$ cat config.mk
export PLATFORM = ihp-sg13g2
export DESIGN_NAME = n4_b2_mul_seq
export DESIGN_NICKNAME = d
export VERILOG_FILES = /design/src/rtl/n4_b2_mul_seq_pkg.sv /design/src/rtl/n4_b2_adder_i.sv /design/src/rtl/n4_b2_mul_seq.sv
export SDC_FILE = /design/constraint.sdc
export NUM_CORES = 1
export LEC_CHECK = 0
export BUFFER_PORTS_ARGS = -buffer_cell sg13g2_buf_4
export CAP_MARGIN = 20
export CORE_AREA = 18 18 81 84
export DETAILED_ROUTE_END_ITERATION = 8
export DIE_AREA = 0 0 99 102
export PLACE_DENSITY = 0.76
export SLEW_MARGIN = 20
export SYNTH_ARGS = -nofsm -noshare
export SYNTH_HDL_FRONTEND = slang
export SYNTH_HIERARCHICAL = 1
export SYNTH_SLANG_ARGS = --single-unit
$ cat constraint.sdc
create_clock -name clock -period 1.5 [get_ports clock]
set_input_delay 0.225 -clock clock [delete_from_list [all_inputs] [get_ports clock]]
set_output_delay 0.225 -clock clock [all_outputs]
set_load 0.02 [all_outputs]
$ cat src/rtl/n4_b2_mul_seq_pkg.sv
// ---------------------------------------------------------------------------
// n4_b2_mul_seq_pkg
// Shared definitions for the sequential 4x4 shift-and-add multiplier and the
// 4-digit ripple adder it drives.
//   N         : operand width in digits (fixed at 4, matches the adder)
//   STEP_LAST : value of the step counter on the final RUN step (N-1)
//   state_t   : controller state codes IDLE=0, RUN=1, DONE=2
// Optional feature macro used by the multiplier top: N4_MUL_OVF_EN
// ---------------------------------------------------------------------------
package n4_b2_mul_seq_pkg;

  localparam int N = 4;
  localparam logic [2:0] STEP_LAST = 3'(N - 1);

  typedef enum logic [1:0] {
    IDLE = 2'd0,
    RUN  = 2'd1,
    DONE = 2'd2
  } state_t;

endpackage

$ cat src/rtl/n4_b2_adder_i.sv
// ---------------------------------------------------------------------------
// n4_b2_adder_i
// 4-digit base-2 ripple-carry adder.
// Ports:
//   x3_x0  in  4  first operand
//   y3_y0  in  4  second operand
//   cin    in  1  carry in
//   s3_s0  out 4  sum digits
//   cout   out 1  carry out of the top digit
//   ow     out 1  two's-complement overflow (carry into MSB xor carry out)
// ---------------------------------------------------------------------------
module n4_b2_adder_i
  import n4_b2_mul_seq_pkg::*;
(
  input  logic [N-1:0] x3_x0,
  input  logic [N-1:0] y3_y0,
  input  logic         cin,
  output logic [N-1:0] s3_s0,
  output logic         cout,
  output logic         ow
);

  logic [N:0] carry;

  // Ripple the carry digit by digit; carry[i] is the carry into digit i.
  always_comb begin
    carry    = '0;
    s3_s0    = '0;
    carry[0] = cin;
    for (int i = 0; i < N; i++) begin
      s3_s0[i]   = x3_x0[i] ^ y3_y0[i] ^ carry[i];
      carry[i+1] = (x3_x0[i] & y3_y0[i]) | (carry[i] & (x3_x0[i] ^ y3_y0[i]));
    end
  end

  assign cout = carry[N];
  assign ow   = carry[N] ^ carry[N-1];

endmodule

$ cat src/rtl/n4_b2_mul_seq.sv
// ---------------------------------------------------------------------------
// n4_b2_mul_seq
// Sequential 4x4 unsigned base-2 multiplier, shift-and-add method. One RUN
// step per cycle for N cycles; each step adds the multiplicand (gated by the
// current multiplier LSB) to the high accumulator through a single
// n4_b2_adder_i, then shifts {cout, sum, Q} right by one.
// Ports:
//   clock   in  1  rising-edge clock
//   reset_  in  1  synchronous active-low reset
//   start   in  1  request, accepted only in IDLE
//   x3_x0   in  4  multiplicand, captured on accepted start
//   y3_y0   in  4  multiplier, captured on accepted start
//   busy    out 1  high while in RUN
//   done    out 1  one-cycle pulse in DONE, product valid
//   p7_p0   out 8  product {A,Q}, held until the next accepted start
//   ow      out 1  only with N4_MUL_OVF_EN: product does not fit in 4 digits
// Optional feature macro: N4_MUL_OVF_EN
// ---------------------------------------------------------------------------
module n4_b2_mul_seq
  import n4_b2_mul_seq_pkg::*;
(
  input  logic         clock,
  input  logic         reset_,
  input  logic         start,
  input  logic [N-1:0] x3_x0,
  input  logic [N-1:0] y3_y0,
  output logic         busy,
  output logic         done,
  output logic [7:0]   p7_p0
`ifdef N4_MUL_OVF_EN
  ,
  output logic         ow
`endif
);

  state_t       state;
  logic [N-1:0] mcand;
  logic [N-1:0] acc;
  logic [N-1:0] mplier;
  logic [2:0]   cnt;

  logic [N-1:0] add_y;
  logic [N-1:0] sum;
  logic         sum_cout;
  logic         adder_ow_unused;

  // Partial product: the multiplicand when the current multiplier bit is set.
  assign add_y = mplier[0] ? mcand : '0;

  n4_b2_adder_i u_adder (
    .x3_x0 (acc),
    .y3_y0 (add_y),
    .cin   (1'b0),
    .s3_s0 (sum),
    .cout  (sum_cout),
    .ow    (adder_ow_unused)
  );

  // The adder carry shifts straight into the accumulator MSB, so it is never
  // lost and needs no separate holding register.
  always_ff @(posedge clock) begin
    if (!reset_) begin
      state  <= IDLE;
      mcand  <= '0;
      acc    <= '0;
      mplier <= '0;
      cnt    <= '0;
    end else begin
      case (state)
        IDLE: begin
          if (start) begin
            mcand  <= x3_x0;
            mplier <= y3_y0;
            acc    <= '0;
            cnt    <= '0;
            state  <= RUN;
          end
        end
        RUN: begin
          acc    <= {sum_cout, sum[N-1:1]};
          mplier <= {sum[0], mplier[N-1:1]};
          cnt    <= cnt + 3'd1;
          if (cnt == STEP_LAST) begin
            state <= DONE;
          end
        end
        DONE: begin
          state <= IDLE;
        end
        default: begin
          state <= IDLE;
        end
      endcase
    end
  end

  assign busy  = (state == RUN);
  assign done  = (state == DONE);
  assign p7_p0 = {acc, mplier};

`ifdef N4_MUL_OVF_EN
  assign ow = |acc;
`endif

endmodule

$ cat ihp-sg13g2_excerpts/config.mk
# Some lines of ihp-sg13g2/config.mk
# The design's config.mk overrides what is set with ?=.
export DONT_USE_CELLS += \
sg13g2_lgcp_1 \
sg13g2_sighold \
sg13g2_slgcp_1 \
sg13g2_dfrbp_2
export IO_PLACER_V ?= Metal2
export IO_PLACER_H ?= Metal3
export CORE_MARGIN ?= 17.5
export PLACE_DENSITY ?= 0.65
export MIN_ROUTING_LAYER    ?= Metal2
export MAX_ROUTING_LAYER    ?= Metal5
$ cat ihp-sg13g2_excerpts/tech.lef
# Some lines of ihp-sg13g2/lef/sg13g2_tech.lef
LAYER Metal1
  TYPE ROUTING ;
  DIRECTION HORIZONTAL ;
  PITCH 0.42 ;
  WIDTH 0.16 ;
END Metal1
LAYER Metal2
  TYPE ROUTING ;
  DIRECTION VERTICAL ;
  PITCH 0.48 ;
  WIDTH 0.20 ;
END Metal2
LAYER Metal3
  TYPE ROUTING ;
  DIRECTION HORIZONTAL ;
  PITCH 0.42 ;
  WIDTH 0.20 ;
END Metal3
LAYER Metal4
  TYPE ROUTING ;
  DIRECTION VERTICAL ;
  PITCH 0.48 ;
  WIDTH 0.20 ;
END Metal4
LAYER Metal5
  TYPE ROUTING ;
  DIRECTION HORIZONTAL ;
  PITCH 0.42 ;
  WIDTH 0.20 ;
END Metal5
# Some lines of ihp-sg13g2/lef/sg13g2_stdcell.lef
SITE CoreSite
  CLASS CORE ;
  SIZE 0.48 BY 3.78 ;
END CoreSite
$ cat ihp-sg13g2_excerpts/setRC.tcl
# Some lines of ihp-sg13g2/setRC.tcl
# Resistance in kohm and capacitance in pF, per um of wire. Final timing uses extracted values instead.
set_layer_rc -layer Metal2 -resistance 2.53519E-03 -capacitance 1.69121E-04
set_layer_rc -layer Metal3 -resistance 1.54329E-03 -capacitance 1.82832E-04
set_layer_rc -layer Metal4 -resistance 6.31424E-04 -capacitance 1.66454E-04
set_layer_rc -layer Metal5 -resistance 6.84051E-04 -capacitance 8.57431E-05
set_wire_rc -signal -resistance 2.07259E-03 -capacitance 1.73072E-04
set_wire_rc -clock -resistance 2.48603E-03 -capacitance 1.44812E-04
$ cat ihp-sg13g2_excerpts/cells.lib
/* Excerpt of the cell library that the flow read, with its values unchanged. It holds, for a
   selection of cell families, the type with the most total area after synthesis of the first run.
   It also covers part of the worst setup path after layout of the first run. Delay tables are given
   for some arcs of that path. Where several tables fit an arc's edges, the slowest sets its delay;
   tables that set no delay on this path are left out. Everything else is left out. */
/* ihp-sg13g2/lib/sg13g2_stdcell_typ_1p20V_25C.lib */
library (sg13g2_stdcell_typ_1p20V_25C) {
  delay_model : table_lookup;
  capacitive_load_unit (1,pf);
  leakage_power_unit : "1pW";
  time_unit : "1ns";
  voltage_unit : "1V";
  nom_temperature : 25;
  nom_voltage : 1.2;
  operating_conditions (sg13g2_stdcell_typ_1p20V_25C) {
    process : 1;
    temperature : 25;
    voltage : 1.2;
  }
  lu_table_template (TIMING_DELAY_7x7ds1) {
    variable_1 : input_net_transition;
    variable_2 : total_output_net_capacitance;
  }
  cell (sg13g2_a21oi_1) {
    area : 9.072;
    cell_leakage_power : 114.477;
    pin (Y) {
      direction : "output";
      function : "!((A1*A2)+B1)";
    }
    pin (A1) {
      direction : "input";
      capacitance : 0.00301392;
    }
    pin (A2) {
      direction : "input";
      capacitance : 0.00304949;
    }
    pin (B1) {
      direction : "input";
      capacitance : 0.00287829;
    }
  }
  cell (sg13g2_a22oi_1) {
    area : 10.8486;
    pin (Y) {
      direction : "output";
      function : "!((A1*A2)+(B1*B2))";
      timing () {
        related_pin : "A1";
        timing_sense : negative_unate;
        timing_type : combinational;
        when : "(A2 * B1)";
        cell_fall (TIMING_DELAY_7x7ds1) {
          index_1 ("0.0186, 0.0966, 0.174, 0.3294, 0.6408, 1.263, 2.5074");
          index_2 ("0.001, 0.0234, 0.039, 0.0648, 0.108, 0.18, 0.3");
          values ( \
            "0.0444888, 0.13967, 0.203851, 0.309468, 0.486088, 0.779738, 1.26916", \
            "0.0760862, 0.181709, 0.246306, 0.351995, 0.528418, 0.822452, 1.31172", \
            "0.0964667, 0.219119, 0.286968, 0.394017, 0.570446, 0.864198, 1.35382", \
            "0.125164, 0.278817, 0.357611, 0.473245, 0.653671, 0.947439, 1.43627", \
            "0.165257, 0.368365, 0.467166, 0.605635, 0.80794, 1.11461, 1.60538", \
            "0.218782, 0.495993, 0.626001, 0.805434, 1.05386, 1.40935, 1.93562", \
            "0.289321, 0.667657, 0.847273, 1.08691, 1.41549, 1.86299, 2.49097" \
          );
        }
      }
    }
    pin (A1) {
      direction : "input";
      capacitance : 0.00310361;
    }
    pin (A2) {
      direction : "input";
      capacitance : 0.00309569;
    }
    pin (B1) {
      direction : "input";
      capacitance : 0.00303787;
    }
    pin (B2) {
      direction : "input";
      capacitance : 0.00301539;
    }
  }
  cell (sg13g2_dfrbpq_1) {
    area : 48.9888;
    cell_leakage_power : 510.516;
    pin (Q) {
      direction : "output";
      function : "IQ";
    }
    pin (CLK) {
      direction : "input";
      capacitance : 0.00276968;
    }
    pin (D) {
      direction : "input";
      capacitance : 0.00141962;
    }
    pin (RESET_B) {
      direction : "input";
      capacitance : 0.00508666;
    }
    ff (IQ,IQN) {
      clear : "RESET_B'";
      clocked_on : "CLK";
      next_state : "D";
    }
  }
  cell (sg13g2_nor2_1) {
    area : 7.2576;
    pin (Y) {
      direction : "output";
      function : "!(A+B)";
      timing () {
        related_pin : "B";
        timing_sense : negative_unate;
        timing_type : combinational;
        cell_rise (TIMING_DELAY_7x7ds1) {
          index_1 ("0.0186, 0.0966, 0.174, 0.3294, 0.6408, 1.263, 2.5074");
          index_2 ("0.001, 0.0234, 0.039, 0.0648, 0.108, 0.18, 0.3");
          values ( \
            "0.0354437, 0.167884, 0.257977, 0.406183, 0.654438, 1.06774, 1.75696", \
            "0.0583183, 0.203188, 0.293381, 0.442158, 0.690831, 1.10461, 1.79402", \
            "0.0706742, 0.236449, 0.327929, 0.476635, 0.725244, 1.14, 1.82824", \
            "0.0875366, 0.294866, 0.395804, 0.54924, 0.798443, 1.21217, 1.90141", \
            "0.110238, 0.382659, 0.507416, 0.682432, 0.944948, 1.36212, 2.05097", \
            "0.139966, 0.503209, 0.664244, 0.885028, 1.19355, 1.64636, 2.34522", \
            "0.178398, 0.659607, 0.878351, 1.16965, 1.5666, 2.11326, 2.89652" \
          );
        }
      }
    }
    pin (A) {
      direction : "input";
      capacitance : 0.00304068;
    }
    pin (B) {
      direction : "input";
      capacitance : 0.00291906;
    }
  }
  cell (sg13g2_o21ai_1) {
    area : 9.072;
    cell_leakage_power : 126.64;
    pin (Y) {
      direction : "output";
      function : "!((A1+A2)*B1)";
      timing () {
        related_pin : "A1";
        timing_sense : negative_unate;
        timing_type : combinational;
        cell_rise (TIMING_DELAY_7x7ds1) {
          index_1 ("0.0186, 0.0966, 0.174, 0.3294, 0.6408, 1.263, 2.5074");
          index_2 ("0.001, 0.0234, 0.039, 0.0648, 0.108, 0.18, 0.3");
          values ( \
            "0.0668415, 0.223627, 0.330984, 0.508018, 0.804765, 1.29807, 2.12143", \
            "0.0953483, 0.256032, 0.363672, 0.540956, 0.837477, 1.33134, 2.15476", \
            "0.113884, 0.283765, 0.391799, 0.569293, 0.86581, 1.36012, 2.18272", \
            "0.14018, 0.334521, 0.447091, 0.626565, 0.923634, 1.41808, 2.24234", \
            "0.177062, 0.419033, 0.545726, 0.737104, 1.04045, 1.5361, 2.35958", \
            "0.230108, 0.545586, 0.69841, 0.92049, 1.25197, 1.76604, 2.59242", \
            "0.311662, 0.729801, 0.929623, 1.20332, 1.59581, 2.17108, 3.04503" \
          );
        }
      }
    }
    pin (A1) {
      direction : "input";
      capacitance : 0.00337155;
    }
    pin (A2) {
      direction : "input";
      capacitance : 0.0033406;
    }
    pin (B1) {
      direction : "input";
      capacitance : 0.00320963;
    }
  }
  cell (sg13g2_xnor2_1) {
    area : 14.5152;
    cell_leakage_power : 194.767;
    pin (Y) {
      direction : "output";
      function : "!(A^B)";
    }
    pin (A) {
      direction : "input";
      capacitance : 0.00562179;
    }
    pin (B) {
      direction : "input";
      capacitance : 0.00508831;
    }
  }
}
Word-level counts from Yosys, hierarchy flattened
Index checks and enable logic that the tools add are counted. Widths: inputs -> output; s select.

Add/sub/neg operators: 1. Multipliers: 0. Divide/modulo/power cells: 0. Magnitude comparators: 0. Equal/unequal tests: 5. Shift-type cells: 0. Multiplexer cells: 10. Bitwise logic cells: 17. Reduce and logical (&&, ||, !) cells: 5.

Operators with widths (number): $pmux 4 s2 (2); $mux 4 (3); $and 1x1->1 (7); $xor 1x1->1 (7); $pmux 3 s2 (1); $reduce_and 2->1 (3); $mux 2 (2); $pmux 2 s2 (1); $add 3x1->3 const B (1); $eq 3x2->1 const B (1); $mux 3 (1); $or 1x1->1 (3); $eq 2x1->1 const B (1); $eq 2x2->1 const B (1); $logic_not 2->1 (1); $ne 2x1->1 const B (1); $ne 2x2->1 const B (1); $reduce_bool 2->1 (1).

Register bits: 17. Latch bits: 0. Bits in writable memories: 0. ROM bits: 0. Bits of input ports: 11. Output and inout port bits: 10. Logic and storage cells: 43. Memories: 0.

Depth between registers and ports, before layout
Gate-level depths: netlist of the first run.

Depth after elaboration: 9. Gate-level depth with buffers: 7. Depth with buffers taken out: 7.

By module
The synthesis of the first run kept the hierarchy.

Modules (own cells, without submodules): n4_b2_mul_seq (instances 1, cells an instance 85, area each 1460.4 µm², sequential area each 832.8 µm²); n4_b2_adder_i (instances 1, cells an instance 28, area each 312.0 µm², sequential area each 0.0 µm²).

Worst setup path before layout of the first run
Ideal clock, no wire load.

Kind: reg-to-reg. Start: register mplier[0]. End: register acc[2]. Library setup time: 0.123 ns. Data arrival time: 1.041 ns. Required time: 1.377 ns. Path slack: 0.337 ns. Stages on the path, launching flop included: 8. Path buffers: 0. Period minus slack after synthesis: 1.163 ns. Cells stage by stage: dfrbpq_1 -> and2_1 -> o21ai_1 -> a21oi_1 -> nor3_2 -> xnor2_1 -> a22oi_1 -> nor2_1.

Word-level cells in the longest chain between the ends: 8. Elaborated cells on any way between the ends: 13. Those cells by class: mux (2); bitwise (11).

RTL lines: start, declared (line n4_b2_mul_seq.sv:39) `logic [N-1:0] mplier;`; start signal, assigned (line n4_b2_mul_seq.sv:73) `mplier <= y3_y0;`; start signal, assigned (line n4_b2_mul_seq.sv:81) `mplier <= {sum[0], mplier[N-1:1]};`; $mux 4 (line n4_b2_mul_seq.sv:48) `assign add_y = mplier[0] ? mcand : '0;`; net add_y[0] (line n4_b2_mul_seq.sv:42) `logic [N-1:0] add_y;`; $and 1x1->1 (2 in series) (line n4_b2_adder_i.sv:32) `carry[i+1] = (x3_x0[i] & y3_y0[i]) | (carry[i] & (x3_x0[i] ^ y3_y0[i]));`; $or 1x1->1 (line n4_b2_adder_i.sv:32); $and 1x1->1 (line n4_b2_adder_i.sv:32); $or 1x1->1 (line n4_b2_adder_i.sv:32); $xor 1x1->1 (line n4_b2_adder_i.sv:31) `s3_s0[i] = x3_x0[i] ^ y3_y0[i] ^ carry[i];`; net sum[3] (line n4_b2_mul_seq.sv:43) `logic [N-1:0] sum;`; $pmux 4 s2 (line n4_b2_mul_seq.sv:69) `case (state)`; end signal, assigned (line n4_b2_mul_seq.sv:80) `acc <= {sum_cout, sum[N-1:1]};`; end, declared (line n4_b2_mul_seq.sv:38) `logic [N-1:0] acc;`.

The timed path passes the listed nets, and every way through them passes these cells. A chain may end at the register's enable or synchronous reset.

Worst setup path after layout of the first run
Ends and elaborated chain as after synthesis.

Cells and area after synthesis of the first run, for the excerpt's cell types
Cells by type: dfrbpq_1 (number 17, total area 832.8 µm²); a21oi_1 (number 18, total area 163.3 µm²); xnor2_1 (number 6, total area 87.1 µm²); o21ai_1 (number 8, total area 72.6 µm²); nor2_1 (number 9, total area 65.3 µm²); a22oi_1 (number 6, total area 65.1 µm²); other types (19) (number 49, total area 486.3 µm²); all cells (number 113, total area 1772.4 µm²).

Worst setup path after layout of the first run, arc by arc
Extracted parasitics: loads include the wires, and delays are computed at the effective capacitance, not at the whole load.

Kind: reg-to-reg. Launch clock arrival: 0.1952 ns.

Arc by arc: dfrbpq_1 (arc CLK->Q, transitions rise->fall, input wire delay 0.0000 ns, input transition 0.0632 ns, fanout 6, output load 0.0219 pF, arc delay 0.2269 ns); and2_1 (arc B->X, transitions fall->fall, input wire delay 0.0001 ns, input transition 0.0748 ns, fanout 4, output load 0.0194 pF, arc delay 0.1343 ns); o21ai_1 (arc A1->Y, transitions fall->rise, input wire delay 0.0001 ns, input transition 0.0696 ns, fanout 4, output load 0.0155 pF, arc delay 0.1885 ns); a21oi_1 (arc A1->Y, transitions rise->fall, input wire delay 0.0001 ns, input transition 0.1824 ns, fanout 3, output load 0.0163 pF, arc delay 0.1756 ns); nor3_2 (arc A->Y, transitions fall->rise, input wire delay 0.0002 ns, input transition 0.1349 ns, fanout 1, output load 0.0068 pF, arc delay 0.1291 ns); xnor2_1 (arc A->Y, transitions rise->rise, input wire delay 0.0001 ns, input transition 0.0867 ns, fanout 1, output load 0.0059 pF, arc delay 0.1151 ns); a22oi_1 (arc A1->Y, transitions rise->fall, input wire delay 0.0001 ns, input transition 0.0867 ns, fanout 1, output load 0.0090 pF, arc delay 0.1095 ns); nor2_1 (arc B->Y, transitions fall->rise, input wire delay 0.0001 ns, input transition 0.0910 ns, fanout 1, output load 0.0019 pF, arc delay 0.0628 ns).

Data arrival time: 1.3379 ns. Required time: 1.5686 ns. Path slack: 0.2307 ns.

==> results.toml, run 1 <==
[outcome]
run_status = "finished clean"

[final_layout]
final_nets = 170
n_antenna_cell = 0
final_cell_count_no_fill = 160
final.fill_count = 236
mostFrequentLayoutCell = "sg13g2_buf_4"
area.growth.synth_to_final_pct = 28.8
highest_count_cells_in_the_layout_ignoring_fill_and_taps = "20 x sg13g2_buf_4, 18 x sg13g2_a21oi_1, 17 x sg13g2_dfrbpq_1, 17 x sg13g2_tiehi, 9 x sg13g2_nor2_1"
share_of_layout_cells_above_drive_strength_1_pct = 18.8
final_cell_area_mm2 = 0.00225
final_util_pct = 56.1

[worst_hold_path]
hold_path_class = "in -> reg"

[floorplan]
initial_utilization_pct = 43.5
pin_count = 21
fp-row-count = 17
die-width_um = 99
die_height_um = 102
core_region_area_mm2 = 0.00401
design.die.area_mm2 = 0.0101
number_of_well_taps = 0

[setup_path]
worst_path_required_ns = 1.57
critical_path_peak_fanout = 6
critical_path_arrival_ns = 1.34
cp-start-kind = "flip-flop"
worst_setup_path_class = "reg -> reg"
setup.worst_path.end_class = "flip-flop"

[clock_network]
cts_setup_buffers = 0
clk_latency_worst_skew_pair_ns = 0.20
post_cts_hold_buffer_count = 0
clock-sinks = 17
path_clk_slew_ns = 0.06
h_tree_level_count = 2
resize_count_post_cts = 0
cts.path.max_buffers = 2
tritoncts = "built"
cts-root-buf = "sg13g2_buf_2"
tritoncts.num_buffers = 5

[pwr]
report.power.total_uw = 929
power_per_cell_area_mw_per_mm2 = 413
ir_drop_v = 0.00331
leakagePower_nw = 119

[grt]
gr-usage-metal2_pct = 12.5
gr-max-usage-layer = "Metal2"
grt_pass1_wl_um = 5190
largest_net_degree_at_the_start_of_global_routing = 9
globalRouteOverflowTotal = 0
antenna_found_initial = 0
globalRoutemetal3Util_pct = 7.40
gr-usage-metal4_pct = 0
track_usage_pct = 4.84
via_count_of_the_first_global_routing_pass = 858

[synthesis]
avgSynthCellArea_um2 = 15.7
yosysWarnings = 4
synth.cell_area_mm2 = 0.00175
syn_inst = 111

[placement]
place_area_mm2 = 0.00219
final_weighted_congestion_in_routability_driven_placement = 0.477
port-buffer-count = 20
hpwlAfterDp_um = 2510
placed_cells_incl_taps = 152

[sta]
post-route-min-period_ns = 1.27
finalHoldViolations = 0
rsz0062_at_grt = "false"
total_negative_slack_ns = 0
actual_slew_at_the_worst_max_slew_pin_ns = 0.182
timing.final.max_slew_violations = 0
min_period_over_period_pct = 84.6
max_freq_ghz = 0.788
fanout_violations = 0
timing.final.setup_violations = 0
worst_clock_skew_ns = 0.0101
maxSlewHeadroom_pct = 92.7

[run]
timing.max_cap.violations = 0

[routing]
remaining_drc_errors = 0
vias = 826
drt-wirelength-per-cell_um = 20.1
drt_first_pass_iters = 4
detail_route.wirelength_um = 3220
detailedRoute.firstIterationViolations = 42
route.antenna.remaining_nets = 0
drt-vias-per-instance = 5.16
## metal layers
layer   wire [µm]  share of wire [%]  vias to the layer above
Metal3       1250                 39                       14
Metal5          0                  0                        -
Metal2       1900                 59                      342
Metal4         64                2.0                        0
Metal1          -                  -                      470
## layout make-up
class / count / area, µm² / share of cell area, %
timing repair buffer: 24 / 319 / 14.2
inverter: 4 / 21.8 / 0.969
sequential: 17 / 833 / 37.0
tie: 21 / 152 / 6.78
clock inverter: 3 / 16.3 / 0.726
multi-input combinational: 86 / 860 / 38.3
clock buffer: 5 / 45.4 / 2.02
## final timing paths
path	startpoint	to	slack (ns)	depth (start not counted)
setup / recovery	mplier[0]$_SDFFE_PN0P_	acc[2]$_SDFFE_PN0P_	0.23	7
hold / removal	x3_x0[3]	mcand[3]$_SDFFE_PN0P_	0.20	3
setup reg to reg	mplier[0]$_SDFFE_PN0P_	acc[2]$_SDFFE_PN0P_	0.23	7
hold reg to reg	cnt[2]$_SDFFE_PN0P_	state[1]$_SDFFE_PN0P_	0.29	1
## power breakdown
group,switching [mW],internal [mW]
sequential,0.0117,0.635
clock,0.107,0.0722
combinational,0.0532,0.0498
## metrics by stage
stage	setup WS, ns	hold WS [ns]
CTS	0.240	0.190
detailed placement	0.295	0.283
floorplan	0.369	0.258
global placement	0.371	0.271
global route	0.134	0.187
finish	0.231	0.200
## sequential cells by signal (all words and copies together) (netlist names)
| name | flops |
|---|---|
| cnt | 3 |
| mplier | 4 |
| acc | 4 |
| state | 2 |
| mcand | 4 |
## worst max-delay path, cell delays in order (launching register included)
cell and delay [ns]:
sg13g2_dfrbpq_1 0.23, sg13g2_and2_1 0.13, sg13g2_o21ai_1 0.19, sg13g2_a21oi_1 0.18
sg13g2_nor3_2 0.13, sg13g2_xnor2_1 0.12, sg13g2_a22oi_1 0.11, sg13g2_nor2_1 0.06
Power figures use the tool's default switching activity.
==> inputs of run 2 (changes only) <==
PLACE_DENSITY = 0.79   (was 0.76)
clock period = 1.1 ns   (was 1.5 ns; I/O delays follow)
==> run 2 against run 1 <==
Net effect:
- sequential share of layout area decreased by 1.8 points
- clock power up 41%
- critical path depth grew 1
- global-route usage rose by 0.48 points
- first-iteration DRC count up 81%
- maximum frequency rose by 19%
- die area unchanged
- hold slack worse by 0.066 ns
- sequential power is 36% higher
- via count is 13% higher
- largest cell class unchanged
- largest power group unchanged
==> results.toml, run 2 (same netlist as run 1, synthesis figures left out) <==
[outcome]
run_status = "finished clean"

[sta]
fanout_violations = 0
worst_slack_ns = 0.0327
actual_slew_at_the_worst_max_slew_pin_ns = 0.176
max_freq_ghz = 0.937
finalHoldViolations = 0
timing.final.max_slew_violations = 0
timing.final.setup_violations = 0
min_period_over_period_pct = 97.0
maxSlewHeadroom_pct = 93.0
post-route-min-period_ns = 1.07
total_negative_slack_ns = 0
worst_clock_skew_ns = 0.00759
rsz0062_at_grt = "true"

[floorplan]
die_height_um = 102
number_of_well_taps = 0
core_region_area_mm2 = 0.00401
die-width_um = 99
design.die.area_mm2 = 0.0101
initial_utilization_pct = 43.5
fp-row-count = 17
pin_count = 21

[placement]
final_weighted_congestion_in_routability_driven_placement = 0.516
detailedPlace.worstSlack_ns = -0.0744
place_area_mm2 = 0.00221
hpwlAfterDp_um = 2590
placed_cells_incl_taps = 153
port-buffer-count = 20

[final_layout]
final.fill_count = 226
area.growth.synth_to_final_pct = 36.1
n_antenna_cell = 0
share_of_layout_cells_above_drive_strength_1_pct = 27.4
mostFrequentLayoutCell = "sg13g2_buf_4"
final_nets = 178
reg.largest.list = "acc (4), mcand (4), mplier (4)"
final_cell_count_no_fill = 168
final_cell_area_mm2 = 0.00238
multi_input_comb_area_um2 = 920
seq_area_um2 = 836
highest_count_cells_in_the_layout_ignoring_fill_and_taps = "20 x sg13g2_buf_4, 17 x sg13g2_tiehi, 15 x sg13g2_dfrbpq_1, 14 x sg13g2_a21oi_1"

[pwr]
ir_drop_v = 0.00419
p_comb_share_pct = 11.7
power.switching_uw = 246
switching_share_pct = 19.2
report.power.total_mw = 1.29
leakagePower_nw = 113
share_clk_of_total_power_pct = 19.6
seqPwrFrac_pct = 68.7
cell_internal_pwr_mw = 1.04
power_per_cell_area_mw_per_mm2 = 541

[run]
timing.max_cap.violations = 0

[setup_path]
worst-r2r-setup-slack_ns = 0.03
rr_endpoint = "acc[3]$_SDFFE_PN0P_"
worst_setup_path_class = "reg -> reg"
critical_path_arrival_ns = 1.15
worst_path_required_ns = 1.18
cp-start-kind = "flip-flop"
setup.worst_path.end_class = "flip-flop"
critical_path_peak_fanout = 4
rr_startpoint = "mplier[0]$_SDFFE_PN0P_"
timing.reg2reg.worst_path_depth = 8

[routing]
remaining_drc_errors = 0
detail_route.wirelength_um = 3490
drt-wirelength-per-cell_um = 20.8
vias = 935
detailedRoute.firstIterationViolations = 76
route.antenna.remaining_nets = 0
drt_first_pass_iters = 4
drt-vias-per-instance = 5.57

[grt]
via_count_of_the_first_global_routing_pass = 887
largest_net_degree_at_the_start_of_global_routing = 9
track_usage_pct = 5.32
grt_pass1_wl_um = 5650
globalRouteOverflowTotal = 0
antenna_found_initial = 0

[clock_network]
tritoncts.num_buffers = 5
path_clk_slew_ns = 0.06
cts-root-buf = "sg13g2_buf_2"
post_cts_hold_buffer_count = 0
clk_latency_worst_skew_pair_ns = 0.20
clock-sinks = 17
tritoncts = "built"
h_tree_level_count = 2
cts.path.max_buffers = 2

[worst_hold_path]
hold_end = "mcand[3]$_SDFFE_PN0P_"
hold_path_class = "in -> reg"
hold_path_startpoint = "x3_x0[3]"
min_delay_path_depth = 3
run 2: changes by cell type in the layout (fill, tap and decap cells not counted), sizes merged:
| cell | previous run | this run |
|---|---|---|
| buf | 29 | 37 |
run 2: how the worst max path moves through the flow:
stage	startpoint	to	slack, ns	cells past startpoint
floorplan	mplier[0]$_SDFFE_PN0P_	acc[3]$_SDFFE_PN0P_	0.007	7
global placement	mplier[0]$_SDFFE_PN0P_	acc[3]$_SDFFE_PN0P_	-0.001	7
detailed placement	mplier[0]$_SDFFE_PN0P_	acc[3]$_SDFFE_PN0P_	-0.07	7
CTS	mplier[0]$_SDFFE_PN0P_	acc[2]$_SDFFE_PN0P_	-0.003	7
global route	mplier[0]$_SDFFE_PN0P_	acc[2]$_SDFFE_PN0P_	-0.06	8
finish	mplier[0]$_SDFFE_PN0P_	acc[3]$_SDFFE_PN0P_	0.03	8
run 2: critical path, stage by stage, from the launching register on:
cell and delay (ns):
sg13g2_dfrbpq_2 0.20, sg13g2_and2_2 0.09, sg13g2_o21ai_1 0.09, sg13g2_buf_2 0.11, sg13g2_a21oi_2 0.10, sg13g2_nor4_2 0.15
sg13g2_nor3_2 0.07, sg13g2_a22oi_1 0.10, sg13g2_nor2_1 0.05
run 2: power by group through the flow:
stage / Clock, mW / Sequential, mW / Combinational (mW)
after floorplan: 0 / 0.901 / 0.0758
after global placement: 0 / 0.897 / 0.139
after detailed placement: 0 / 0.899 / 0.141
after CTS: 0.261 / 0.883 / 0.148
after global routing: 0.296 / 0.885 / 0.165
final: 0.252 / 0.883 / 0.151
run 2: stage by stage:
step,util (%),hold slack [ns]
2_1_floorplan,-,0.252
3_5_place_dp,55.1,0.280
5_1_grt,59.2,0.103
4_1_cts,58.4,0.128
6_report,59.2,0.134
3_3_place_gp,55.1,0.270
run 2: cell type report:
cell class              count  share of cell area, %
multi-input cells          86                   38.7
inverters                   4                  0.917
flip-flops and latches     17                   35.2
tie cells                  21                   6.42
clock buffers               5                   1.91
clock inverters             3                  0.688
repair buffers             32                   16.1
run 2: per-layer routing:
metal   vias to the layer above  wire (µm)  GRT usage [%]
Metal3                       31       1420           8.10
Metal1                      488          -              -
Metal4                        0        180          0.470
Metal2                      416       1880           13.3
Metal5                        -          0              0
run 2: repair_timing:
action	4_1_cts	5_1_grt
setup buffers	6	1
setup endpoints to repair	4	4
pin swaps	6	7
hold endpoints to repair	0	0
gates resized for setup	4	6
==> inputs of run 3 (changes only) <==
clock period = 0.92 ns   (was 1.1 ns; I/O delays follow)
==> run 3 against run 2 <==
Net effect:
- the run now ends with negative setup slack unresolved
- setup slack worse by 0.17 ns
- clock-buffer cell count is the same
- total power rose by 22%
- non-clock buffer count grew 9
- flip-flop and latch count unchanged
- cell count grew 5.4%
- combinational power rose by 36%
- via count grew 0.64%
==> results.toml, run 3 (same netlist as run 1, synthesis figures left out) <==
[outcome]
run_status = "finished, violations left"
failed_checks = "negative setup slack"

[final_layout]
share_of_layout_cells_above_drive_strength_1_pct = 28.2
mostFrequentLayoutCell = "sg13g2_buf_4"
reg.largest.list = "acc (4), mcand (4), mplier (4)"
final.fill_count = 216
area.growth.synth_to_final_pct = 41.6
final_nets = 187
multi_input_comb_area_um2 = 898
seq_area_um2 = 838
highest_count_cells_in_the_layout_ignoring_fill_and_taps = "19 x sg13g2_buf_4, 17 x sg13g2_tiehi, 14 x sg13g2_a21oi_1, 14 x sg13g2_dfrbpq_1, 13 x sg13g2_buf_2"
final_cell_area_mm2 = 0.00247
n_antenna_cell = 0

[routing]
drt-vias-per-instance = 5.32
drt_first_pass_iters = 4
route.antenna.remaining_nets = 0
remaining_drc_errors = 0
detail_route.wirelength_um = 3490
vias = 941
detailedRoute.firstIterationViolations = 27
drt-wirelength-per-cell_um = 19.7

[floorplan]
core_region_area_mm2 = 0.00401
pin_count = 21
die-width_um = 99
fp-row-count = 17
number_of_well_taps = 0
initial_utilization_pct = 43.5
design.die.area_mm2 = 0.0101
die_height_um = 102

[clock_network]
tritoncts = "built"
post_cts_hold_buffer_count = 0
clk_latency_worst_skew_pair_ns = 0.20
cts-root-buf = "sg13g2_buf_2"
cts.path.max_buffers = 2
clock-sinks = 17
path_clk_slew_ns = 0.06
h_tree_level_count = 2
tritoncts.num_buffers = 5

[setup_path]
worst_setup_path_class = "reg -> reg"
critical_path_peak_fanout = 4
worst_path_required_ns = 1.00
setup.worst_path.end_class = "flip-flop"
critical_path_arrival_ns = 1.14
cp-start-kind = "flip-flop"

[grt]
track_usage_pct = 5.40
grt_pass1_wl_um = 5830
antenna_found_initial = 0
largest_net_degree_at_the_start_of_global_routing = 9
globalRouteOverflowTotal = 0
via_count_of_the_first_global_routing_pass = 973

[worst_hold_path]
hold_path_class = "in -> reg"

[pwr]
report.power.total_mw = 1.56
ir_drop_v = 0.00680
power_per_cell_area_mw_per_mm2 = 632
leakagePower_nw = 111

[sta]
post-route-min-period_ns = 1.06
rsz0062_at_grt = "true"
timing.final.setup_violations = 4
actual_slew_at_the_worst_max_slew_pin_ns = 0.182
total_negative_slack_ns = -0.419
timing.final.max_slew_violations = 0
max_freq_ghz = 0.946
fanout_violations = 0
maxSlewHeadroom_pct = 92.7
worst_clock_skew_ns = 0.00657
worst_slack_ns = -0.138
min_period_over_period_pct = 115
finalHoldViolations = 0

[placement]
detailedPlace.worstSlack_ns = -0.146
final_weighted_congestion_in_routability_driven_placement = 0.524
port-buffer-count = 20
place_area_mm2 = 0.00233
hpwlAfterDp_um = 2730

[run]
timing.max_cap.violations = 0
-- run 3: cell types whose count changed in the layout (fill, tap and decap cells not counted), sizes merged --
cell and change:
buf +9
-- run 3: final timing paths --
| check | start | depth (start not counted) | endpoint | slack, ns |
|---|---|---|---|---|
| min | x3_x0[3] | 3 | mcand[3]$_SDFFE_PN0P_ | 0.1 |
| min reg2reg | cnt[2]$_SDFFE_PN0P_ | 1 | state[1]$_SDFFE_PN0P_ | 0.30 |
| max reg2reg | mplier[0]$_SDFFE_PN0P_ | 8 | acc[3]$_SDFFE_PN0P_ | -0.14 |
| max | mplier[0]$_SDFFE_PN0P_ | 8 | acc[3]$_SDFFE_PN0P_ | -0.14 |
-- run 3: critical path, stage by stage (launching register included) --
cell             delay, ns
sg13g2_dfrbpq_2       0.20
sg13g2_and2_2         0.08
sg13g2_o21ai_1        0.08
sg13g2_buf_2          0.11
sg13g2_a21oi_2        0.10
sg13g2_nor4_1         0.16
sg13g2_nor3_1         0.08
sg13g2_a22oi_1        0.09
sg13g2_nor2_1         0.05
-- run 3: report_power, final --
group	switching [mW]	internal, mW
Clock	0.185	0.118
Combinational	0.0973	0.107
Sequential	0.0174	1.04
Total	0.300	1.26
-- run 3: cell type report --
class                   count  area share (%)
multi-input cells          86            36.3
tie cells                  21            6.17
clock buffers               5            1.84
clock inverters             3           0.661
repair buffers             41            20.2
inverters                   4           0.881
flip-flops and latches     17            33.9
-- run 3: routing by layer --
layer   routed length (µm)  up-vias  share of wire [%]  global-route usage, %
Metal5                   0        -                  0                      0
Metal4                  49        0                1.4                      0
Metal3                1480       17                 42                   8.62
Metal2                1960      418                 56                   13.4
Metal1                   -      506                  -                      -
-- run 3: through the flow --
step | hold WS, ns | utilization [%] | cells
finish | 0.0982 | 61.6 | 177
global placement | 0.269 | 58.2 | 166
detailed placement | 0.284 | 58.2 | 166
floorplan | 0.225 | - | 130
CTS | 0.0930 | 60.2 | 175
global route | 0.0781 | 61.6 | 177
-- run 3: repair_timing --
item,in CTS,in global routing
cloned,0,0
pin swaps,1,1
setup buffers,1,2
gates resized for setup,5,8
endpoints found under the setup margin,5,12
